<file path="config.mk">
export PLATFORM = asap7
export DESIGN_NAME = imem_loader
export DESIGN_NICKNAME = d
export VERILOG_FILES = /design/src/rtl/riscv_pkg.sv /design/src/rtl/byte_packer.sv /design/src/rtl/imem_loader.sv
export SDC_FILE = /design/constraint.sdc
export NUM_CORES = 1
export LEC_CHECK = 0
export BUFFER_PORTS_ARGS = -buffer_cell BUFx2_ASAP7_75t_R
export CAP_MARGIN = 20
export CORE_ASPECT_RATIO = 0.9
export CORE_UTILIZATION = 55
export CORNER = BC
export CTS_BUF_LIST = BUFx8_ASAP7_75t_R
export DETAILED_ROUTE_END_ITERATION = 12
export PLACE_DENSITY_LB_ADDON = 0.2
export SYNTH_ARGS = -nofsm -noshare
export SYNTH_HDL_FRONTEND = slang
export SYNTH_HIERARCHICAL = 1
export SYNTH_MINIMUM_KEEP_SIZE = 0
export SYNTH_SLANG_ARGS = --single-unit
</file>
<file path="constraint.sdc">
# times in ps, capacitances in fF
create_clock -name clk -period 400 [get_ports clk]
set_input_delay 40 -clock clk [delete_from_list [all_inputs] [get_ports clk]]
set_output_delay 40 -clock clk [all_outputs]
set_load 1 [all_outputs]
</file>
<file path="src/rtl/riscv_pkg.sv">
// Shared core parameters and the instruction-memory loader state encoding.
package riscv_pkg;

    localparam int XLEN            = 32;
    localparam int ALEN            = 32;
    localparam int RAM_MEMORY_SIZE = 256;

    typedef enum logic [2:0] {
        IDLE = 3'd0,
        LEN  = 3'd1,
        DATA = 3'd2,
        CSUM = 3'd3,
        DONE = 3'd4,
        ERR  = 3'd5
    } loader_state_t;

endpackage

</file>
<file path="src/rtl/byte_packer.sv">
// Assembles four little-endian bytes into one word; field_done flags the
// transfer that supplies the top byte, with field_word valid in that cycle.
module byte_packer
    import riscv_pkg::*;
(
    input  logic            clk,
    input  logic            rst,
    input  logic            clear,
    input  logic            take,
    input  logic [7:0]      byte_data,
    output logic            field_done,
    output logic [XLEN-1:0] field_word
);

    logic [1:0]  cnt;
    logic [23:0] low_q;

    always_ff @(posedge clk) begin
        if (rst || clear) begin
            cnt   <= 2'd0;
            low_q <= 24'd0;
        end else if (take) begin
            cnt <= cnt + 2'd1;
            case (cnt)
                2'd0:    low_q[7:0]   <= byte_data;
                2'd1:    low_q[15:8]  <= byte_data;
                2'd2:    low_q[23:16] <= byte_data;
                default: low_q        <= low_q;
            endcase
        end
    end

    // The top byte bypasses the register so the word is usable on its own edge.
    assign field_done = take && (cnt == 2'd3);
    assign field_word = {byte_data, low_q};

endmodule

</file>
<file path="src/rtl/imem_loader.sv">
// Streams a length-prefixed, checksummed program image into instruction
// memory and holds the core in reset until a good image has landed.
module imem_loader
    import riscv_pkg::*;
#(
    parameter int unsigned     MAX_WORDS = RAM_MEMORY_SIZE,
    parameter logic [ALEN-1:0] BASE_ADDR = '0
) (
    input  logic            clk,
    input  logic            rst,
    input  logic            start,
    input  logic            byte_valid,
    input  logic [7:0]      byte_data,
    output logic            byte_ready,
    output logic            mem_we,
    output logic [ALEN-1:0] mem_addr,
    output logic [XLEN-1:0] mem_wdata,
    output logic            cpu_hold,
    output logic            done,
    output logic            error,
    output loader_state_t   dbg_state
);

    // Handshake: a byte moves on every rising edge where byte_valid and
    // byte_ready are both high; byte_valid alone has no effect on any state.
    loader_state_t   state, state_next;
    logic            take, restart, field_done;
    logic [XLEN-1:0] field_word, len_q, index, csum;

    assign take      = byte_valid && byte_ready;
    assign restart   = start && (state == IDLE || state == DONE || state == ERR);
    assign dbg_state = state;

    byte_packer u_packer (
        .clk        (clk),
        .rst        (rst),
        .clear      (restart),
        .take       (take),
        .byte_data  (byte_data),
        .field_done (field_done),
        .field_word (field_word)
    );

    always_comb begin
        state_next = state;
        case (state)
            IDLE, DONE, ERR: if (start) state_next = LEN;
            LEN: if (field_done) begin
                if (field_word == '0)                    state_next = CSUM;
                else if (field_word > XLEN'(MAX_WORDS))  state_next = ERR;
                else                                     state_next = DATA;
            end
            DATA: if (field_done && index == len_q - 1'b1) state_next = CSUM;
            CSUM: if (field_done) state_next = (field_word == csum) ? DONE : ERR;
            default: state_next = IDLE;
        endcase
    end

    always_ff @(posedge clk) begin
        if (rst) begin
            state      <= IDLE;
            len_q      <= '0;
            index      <= '0;
            csum       <= '0;
            mem_we     <= 1'b0;
            mem_addr   <= '0;
            mem_wdata  <= '0;
            byte_ready <= 1'b0;
            done       <= 1'b0;
            error      <= 1'b0;
            cpu_hold   <= 1'b1;
        end else begin
            state      <= state_next;
            mem_we     <= 1'b0;
            byte_ready <= (state_next == LEN) || (state_next == DATA) || (state_next == CSUM);
            done       <= (state_next == DONE);
            error      <= (state_next == ERR);
            cpu_hold   <= (state_next != DONE);
            if (restart) begin
                csum  <= '0;
                index <= '0;
            end
            if (state == LEN && field_done) begin
                len_q <= field_word;
                index <= '0;
            end
            // Word writes land one cycle after the completing byte.
            if (state == DATA && field_done) begin
                mem_we    <= 1'b1;
                mem_wdata <= field_word;
                mem_addr  <= BASE_ADDR + (ALEN'(index) << 2);
                csum      <= csum + field_word;
                index     <= index + 1'b1;
            end
        end
    end

endmodule

</file>
==> results of run 1 <==
==> per-layer routing <==
layer,routed length [µm],GRT usage [%],vias up
M1,-,-,4603
M2,1385,27.19,6488
M3,1660,21.91,642
M4,320,2.217,80
M5,44,1.617,0
M6,0,0,0
M7,0,0,-
==> area by class of cell <==
| cell class | count | area share [%] |
|---|---|---|
| Multi-Input combinational cell | 872 | 53.89 |
| Inverter | 175 | 4.346 |
| Sequential cell | 192 | 31.61 |
| Clock inverter | 14 | 1.860 |
| Clock buffer | 18 | 1.778 |
| Tie cell | 2 | 0.04939 |
| Tap cell | 120 | 1.976 |
| Timing Repair Buffer | 103 | 4.486 |
==> synth_stat cells (2+ instances only) <==
library cell / instances
AND2x2: 46
AND2x4: 2
AND3x1: 61
AND4x1: 16
AND5x1: 8
AO21x1: 61
AO221x1: 3
AO22x1: 11
AO32x1: 7
AOI211x1: 4
AOI21x1: 21
AOI22x1: 2
BUFx2: 85
BUFx3: 4
BUFx6f: 3
DFFHQNx1: 192
INVx1: 173
INVx2: 2
MAJx2: 13
NAND2x1: 131
NOR2x1: 36
NOR3x1: 8
OA211x2: 137
OA21x2: 59
OA31x2: 2
OAI21x1: 15
OR2x2: 25
OR3x1: 34
OR3x2: 4
OR3x4: 5
OR4x1: 37
OR5x1: 9
XNOR2x2: 79
XOR2x2: 24
==> worst min path at each step <==
| stage | end | cells past startpoint | slack [ps] |
|---|---|---|---|
| final | u_packer/low_q[18]$_SDFFE_PP0P_ | 2 | 21 |
| after global routing | u_packer/low_q[23]$_SDFFE_PP0P_ | 2 | 20 |
| after CTS | u_packer/low_q[23]$_SDFFE_PP0P_ | 2 | 19 |
| after detailed placement | csum[28]$_SDFFE_PP0P_ | 1 | 41 |
| after global placement | csum[28]$_SDFFE_PP0P_ | 1 | 41 |
| after floorplan | csum[28]$_SDFFE_PP0P_ | 1 | 40 |
==> registers in the layout, summed over array words and instances (netlist names) <==
name / cells
len_q: 32
mem_wdata: 32
error: 1
mem_we: 1
done: 1
cpu_hold: 1
byte_ready: 1
csum: 32
dbg_state: 3
mem_addr: 30
u_packer/low_q: 24
index: 32
u_packer/cnt: 2
==> power breakdown <==
| part | internal [mW] | switching, mW | leakage (nW) | total [mW] |
|---|---|---|---|---|
| logic | 0.0341 | 0.0525 | 92.0 | 0.0866 |
| registers | 0.726 | 0.00373 | 31.6 | 0.729 |
| clock network | 0.243 | 0.327 | 4.38 | 0.570 |
| total | 1.00 | 0.383 | 128 | 1.39 |
==> cell families after synthesis <==
logic type,after synthesis
compound gates,329
xor+xnor,103
fa+ha+maj,14
buf+inv,267
flops,192
other cells,1
simple gates,426
==> metrics, run 1 <==
Leak 128.0 nW; FMAX about 2700 MHz; XOR/XNOR share of the synthesized area 9.945%; worst min path class in -> reg; Final Core Density 59.90%; dpl cell area 170.7 µm²; Max-Cap Viols 0; PD cells approximately 7800 mW/mm²; FF-to-FF setup slack 24 ps; clock skew roughly 4.6 ps; Relative slew margins 28.01%; final wirelength 3.411 mm; post-synthesis adder-cell area fraction 1.150%; Worst-path clk slew 17 ps; Critical Path AT ~420 ps; clock root buffer BUFx8; die area around 380 µm²; CP startpoint index[2]$_SDFFE_PP0P_; Setup Fix Bufs, Post-CTS 0; vias in the first global route 10280; pre-CTS setup slack 21.45 ps; CP delay by family, top simple AND/OR/NAND/NOR gates; GRT overflow 0; commonest non-fill, non-tap cell in the layout DFFHQNx1; critical path buffer and inverter count 0; Cell Chain, Critical Path OR3x2 > OR4x1 > OR4x1 > OR5x1 > OR2x2 > OR3x2 > OR3x2 > OR2x2 > OR3x2 > XOR2x2 > AND2x4; P&R area growth vs syn 6.627%; R2R cell count 11; Final GP Congestion 0.5838; crit-path max cell delay 48 ps; Vert. Die Dim 18.49 µm; Seq cells post-synth 192; H-Tree Depth 4; Seq/Total Area, Yosys 33.70%; reg-to-reg startpoint index[2]$_SDFFE_PP0P_; Final min period 376.1 ps; Levels on crit path 11; Core Box Area 295.7 µm²; Synth area leaders DFFHQNx1 34%, OA211x2 9.6%, XNOR2x2 7.6%; post-route ant nets 0; main combinational cell family by area after synthesis simple AND/OR/NAND/NOR gates; Slew Viols, Final 0; clock sink total 192; Post-Syn Area 166.1 µm²; first-pass iteration count of the detailed router 4; global-route wire length before repair 5.266 mm; most frequent cells in the layout 192 x DFFHQNx1, 172 x INVx1, 137 x OA211x2; # port buffers 81; Post-DP HPWL 2.408 mm; post-route setup slack 23.92 ps; Final TNS setup 0 ps; post-route insts no fill about 1500; fraction of layout cells with a size suffix above 1 39.61%; Worst Setup End Kind flip-flop; Unique masters post-synth 47; row count 60; I/O pins 84; Final setup viols 0; fin crit share 94.02%; DR iter-0 viols 359; worst slew pin tran between 200 and 250 ps; crit path max-delay cell type DFFHQNx1; Compound-Gate Fraction of Synth Area 22.26%; placed cells 1464; Final Instance Area approximately 180 µm²; status complete, no violations; DRC viols 0; Total Routing Usage GR about 11%; Total Power 1.386 mW; TritonCTS clock tree built; total number of yosys warnings 33; crit path kind reg -> reg; via total after detailed routing between 10000 and 15000; routed length per instance 2.280 µm; Die W 20.32 µm; top_reg_cell synth DFFHQNx1; Peak VDD IR about 3.0 mV; Mapped Cells about 1300; footprint of the multi-input gates 95.46 µm²; syn avg cell area 0.1247 µm²; Startpoint Class flip-flop; simple-gate area share of the yosys netlist 24.08%; Critical Path Sink index[30]$_SDFFE_PP0P_; Hold-fix buffers, CTS 0; Skew-Pair Late Insertion Delay 52 ps; critical-path maximum fanout 7; CTS Buf Count 17; tightest hold margin 20.90 ps; Initial Util 56.18%; Reg-to-Reg End index[30]$_SDFFE_PP0P_; Hold Crit Start byte_data[2]; Fillers 1568; post-layout net count ~1400; asr flop ratio synth 0%; RSZ-0062 raised after global routing no; CTS-repair resized insts 0; Ant. Diodes 0; CTS Buffer Depth 2; Reg area 55.99 µm²; Crit path top cell by count OR3x2; leading area contributor after synthesis DFFHQNx1; largest net degree at the start of global routing around 130; worst path required time 443 ps; vias per cell 7.896; Hold Fails Final Rpt 0; area fraction of the dominant cell type after synthesis 33.70%
(Power assumes the default switching activity.)
==> inputs of run 2 (changes only) <==
- CELL_PAD_IN_SITES_DETAIL_PLACEMENT: default -> 1
- CELL_PAD_IN_SITES_GLOBAL_PLACEMENT: default -> 1
- CORE_UTILIZATION: 55 -> 40
==> metrics, run 2 (synthesis gave the netlist of run 1 again) <==
status complete, no violations; crit path max-delay cell type DFFHQNx1; Initial Util 40.42%; post-layout net count 1388; most frequent cells in the layout 192 x DFFHQNx1, 173 x INVx1, 137 x OA211x2; row count 71; vias per cell 7.775; P&R area growth vs syn 6.715%; Reg area between 50 and 60 µm²; Final GP Congestion 0.5616; Leak between 100 and 150 nW; footprint of the multi-input gates about 95 µm²; critical path buffer and inverter count 0; vias in the first global route around 11000; Die W 23.48 µm; first-pass iteration count of the detailed router 4; FMAX 2580 MHz; global-route wire length before repair 6.018 mm; post-route insts no fill 1530; crit path kind reg -> reg; WL M4 between 200 and 250 µm; Worst-path clk slew 16 ps; Startpoint Class flip-flop; M2 wire length between 1.5 and 2 mm; DR WL M3 1.901 mm; die area 500.9 µm²; clock root buffer BUFx8; CTS-repair resized insts 0; Fillers 2599; final wirelength about 4 mm; critical-path maximum fanout 8; Crit path top cell by count AND4x1; PD cells 7587 mW/mm²; placed cells 1498; dpl cell area 172.4 µm²; fraction of layout cells with a size suffix above 1 around two fifths; GRT overflow 0; clock sink total roughly 190; pre-CTS setup slack 8.066 ps; post-route setup slack 12.47 ps; CTS Buffer Depth 2; commonest non-fill, non-tap cell in the layout DFFHQNx1; Relative slew margins 26.71%; routed length per instance 2.577 µm; CP delay by family, top simple AND/OR/NAND/NOR gates; Final TNS setup 0 ps; worst slew pin tran ~230 ps; Core Box Area between 400 and 500 µm²; Hold-fix buffers, CTS 0; clock skew 12.41 ps; Vert. Die Dim 21.33 µm; Hold Fails Final Rpt 0; DR iter-0 viols 274; via total after detailed routing roughly 12000; Worst Setup End Kind flip-flop; Setup Fix Bufs, Post-CTS 0; Cell Chain, Critical Path AND5x2 > AND5x1 > AND2x2 > AND3x1 > AND3x1 > AND5x1 > XNOR2x2 > AND4x1 > AND4x1 > AND4x1 > OA21x2; Peak VDD IR 3.894 mV; Total Routing Usage GR 9.496%; # port buffers 81; CTS Buf Count 17; fin crit share 96.88%; Final min period 387.5 ps; DRC viols 0; TritonCTS clock tree built; Post-DP HPWL ~2.8 mm; RSZ-0062 raised after global routing no; Ant. Diodes 0; largest net degree at the start of global routing 85; Final Instance Area 177.3 µm²; worst path required time 443 ps; crit-path max cell delay 53 ps; Skew-Pair Late Insertion Delay 60 ps; worst min path class in -> reg; Critical Path AT 431 ps; Final setup viols 0; post-route ant nets 0; H-Tree Depth 4; Max-Cap Viols 0; Slew Viols, Final 0; I/O pins 84; Final Core Density 43.13%
[run 2: cell types whose count changed in the layout (fill, tap and decap cells not counted)]
cell and delta:
INVx5 +3, INVx2 +1, INVx1 +1, INVx8 -3
BUFx3 +12, CKINVDCx6p67 -1, CKINVDCx8 -1, CKINVDCx9p33 -1
CKINVDCx5p33 -1, CKINVDCx10 -1, INVx3 +2, INVx4 +1
[run 2: cell type report]
class	instances	area share [%]
tap	142	2.336
tie	2	0.04935
timing repair buffer	115	5.075
inverter	175	4.343
clock buffer	18	1.777
sequential	192	31.58
clock inverter	14	0.9870
multi-input combinational	872	53.85
[run 2: worst paths after layout]
check | from | depth (start not counted) | end | slack, ps
worst min-delay path | byte_data[1] | 2 | u_packer/low_q[1]$_SDFFE_PP0P_ | 16
worst min register to register | csum[28]$_SDFFE_PP0P_ | 1 | csum[28]$_SDFFE_PP0P_ | 42
worst max register to register | len_q[4]$_SDFFE_PP0P_ | 11 | dbg_state[0]$_SDFF_PP0_ | 12
worst max-delay path | len_q[4]$_SDFFE_PP0P_ | 11 | dbg_state[0]$_SDFF_PP0_ | 12
[run 2: layer usage]
layer / vias to the layer above / global-route usage (%) / share of wire [%]
M7: - / 0 / 0
M6: 0 / 0 / 0
M5: 0 / 1.791 / 1.7
M4: 80 / 2.490 / 6.0
M3: 430 / 18.84 / 48
M2: 6758 / 23.06 / 44
M1: 4627 / - / -
[run 2: metrics by stage]
step                power, mW  hold slack [ps]
CTS                     1.353            17.23
detailed placement     0.8455            41.34
floorplan              0.8318            39.70
global route            1.377            11.77
global placement       0.8451            41.28
finish                  1.345            16.11
[run 2: power by group]
group	switching, mW	leakage [nW]	internal [mW]
clock network	0.297	3.76	0.229
logic	0.0541	93.5	0.0349
registers	0.00369	31.6	0.726
[run 2: worst register-to-register path, delay by kind of cell, from the launching register on]
family | cells | stage delay (ps)
and+or+nand+nor | 9 | 279
xor gates and xnor gates | 1 | 22
DFF | 1 | 53
AOI/OAI and AO/OA | 1 | 18
==> inputs of run 3 (changes only) <==
- CTS_BUF_LIST: BUFx8_ASAP7_75t_R -> default
- REMOVE_ABC_BUFFERS: default -> 1
- SYNTH_HIERARCHICAL: 1 -> default
- SYNTH_MINIMUM_KEEP_SIZE: 0 -> default
==> metrics, run 3 <==
status complete, no violations; Peak VDD IR 8.382 mV; Ant. Diodes 0; Skew-Pair Late Insertion Delay 64 ps; via total after detailed routing around 12000; most common cell in the netlist DFFHQNx1; die area 509.1 µm²; Seq/Total Area, Yosys 33.11%; Leak 130.6 nW; FMAX 2714 MHz; I/O pins 84; M2 wire length 1.703 mm; Worst-path clk slew 12 ps; Final Instance Area 183.3 µm²; routed length per instance 2.523 µm; crit-path max cell delay approximately 50 ps; Worst Setup End Kind flip-flop; area fraction of the dominant cell type after synthesis approximately a third; row count slightly above 70; Final GP Congestion 0.5769; Setup Fix Bufs, Post-CTS 0; clock sink total approximately 190; Critical Path AT 414 ps; switching fraction of total power 24.01%; global-route wire length before repair around 5.9 mm; # port buffers 81; Synth area leaders DFFHQNx1 33%, NAND2x1 8.4%, OA211x2 8.3%; clock root buffer BUFx8; final wirelength 3.867 mm; total number of yosys warnings 1; top_reg_cell synth DFFHQNx1; worst slew pin tran 155.8 ps; Total Routing Usage GR a little under a tenth; Pint 1.273 mW; syn avg cell area 0.1254 µm²; Final setup viols 0; worst path required time 446 ps; DR iter-0 viols 286; Post-Syn Area 169.1 µm²; most frequent cells in the layout 192 x DFFHQNx1, 162 x NAND2x1, 151 x INVx1; Final min period approximately 370 ps; dpl cell area around 170 µm²; TritonCTS clock tree built; Startpoint Class flip-flop; Initial Util 40.84%; CTS Buffer Depth 2; FF-to-FF setup slack 32 ps; vias per cell 7.862; DRC viols 0; part of the power in registers ~44%; Levels on crit path 10; GRT overflow 0; H-Tree Depth 4; Die W 23.67 µm; Final Core Density ~44%; NetSw 0.4022 mW; CP delay by family, top simple AND/OR/NAND/NOR gates; Mapped Cells 1349; leading area contributor after synthesis DFFHQNx1; critical path buffer and inverter count 0; Slew Viols, Final 0; Comb pwr share 4.6%; Seq cells post-synth 192; PD cells 9136 mW/mm²; CTS Buf Count 17; post-route ant nets 0; first-pass iteration count of the detailed router 4; DR WL M3 1.917 mm; Post-DP HPWL roughly 2.8 mm; post-route setup slack 31.54 ps; Core Box Area roughly 410 µm²; hold path depth 3; clock skew 6.093 ps; P&R area growth vs syn 8.415%; crit path kind reg -> reg; Vert. Die Dim 21.51 µm; WL M4 ~180 µm; asr flop ratio synth 0%; Hold-fix buffers, CTS 0; fraction of layout cells with a size suffix above 1 39.83%; Relative slew margins 51.31%; commonest non-fill, non-tap cell in the layout DFFHQNx1; vias in the first global route 11200; CTS-repair resized insts 0; Cell Chain, Critical Path AND5x1 > AND5x1 > AND5x1 > AND4x1 > XNOR2x2 > OR5x1 > OR4x1 > OR5x1 > AND2x2 > NOR3x1; worst min path class in -> reg; RSZ-0062 raised after global routing no; Clock power frac just over 50%; Hold Fails Final Rpt 0; largest net degree at the start of global routing 96; crit path max-delay cell type DFFHQNx1; pre-CTS setup slack 36.49 ps; fin crit share 92.11%; R2R cell count 10; Max-Cap Viols 0; Crit path top cell by count AND5x1; Final TNS setup 0 ps; critical-path maximum fanout 7; post-layout net count 1391; Unique masters post-synth 41; top cells by count, synth 192 x DFFHQNx1, 162 x NAND2x1, 152 x INVx1
## run 3: cell count changes after synthesis, moves of 15 or more
cell     previous run  this run
OR3x1              34        55
OA211x2           137       121
XOR2x2             24        43
AO21x1             61        41
OR4x1              37        22
INVx1             173       152
NAND2x1           131       162
## run 3: cell families after synthesis
family	after synthesis	share of synthesized area, %
adders and majority gates	25	1.983
AOI/OAI and AO/OA	316	21.25
DFF	192	33.11
buffers and inverters	251	8.320
xor gates and xnor gates	110	10.44
and+or+nand+nor	454	24.87
other	1	0.02586
## run 3: layout make-up
cell class,instances,area (µm²)
fill,2603,230.7
multi-input combinational,905,99.17
sequential,192,55.99
timing repair buffer,108,8.500
clock buffer,22,6.809
inverter,152,6.663
tap,142,4.141
clock inverter,10,1.983
tie,2,0.08748
## run 3: worst paths after layout
path                        startpoint                           end
min                         byte_valid  u_packer.cnt[0]$_SDFFE_PP0P_
min reg2reg  mem_addr[20]$_SDFFE_PP0P_     mem_addr[20]$_SDFFE_PP0P_
max reg2reg      len_q[1]$_SDFFE_PP0P_              error$_SDFF_PP0_
max              len_q[1]$_SDFFE_PP0P_              error$_SDFF_PP0_
## run 3: power by group through the flow
stage | registers (mW) | clock network [mW] | logic [mW]
final | 0.732 | 0.865 | 0.0775
after global routing | 0.732 | 0.897 | 0.0811
after CTS | 0.733 | 0.874 | 0.0779
after detailed placement | 0.756 | 0 | 0.0778
after global placement | 0.756 | 0 | 0.0775
after floorplan | 0.755 | 0 | 0.0525
## run 3: per-stage QoR
stage	instances	hold WS, ps	power, mW
4_1_cts	1533	2.618	1.685
3_3_place_gp	1501	40.44	0.8330
5_1_grt	1533	2.465	1.710
2_1_floorplan	1251	34.73	0.8071
3_5_place_dp	1501	40.79	0.8333
6_report	1533	6.088	1.675
## run 3: routing by layer
metal  part of all wire (%)  global-route usage (%)  vias to the layer above
M2                       44                   21.85                     6914
M4                      4.7                   1.951                       69
M1                        -                       -                     4645
M6                        0                       0                        0
M5                      1.6                   1.569                        0
M7                        0                       0                        -
M3                       50                   19.01                      425
## run 3: tightest hold or removal path, delay by kind of cell
| kind | cells | cell delay, ps |
|---|---|---|
| AO/OA/AOI/OAI | 1 | 14 |
| AND/OR/NAND/NOR | 1 | 12 |
| buffers and inverters | 1 | 12 |
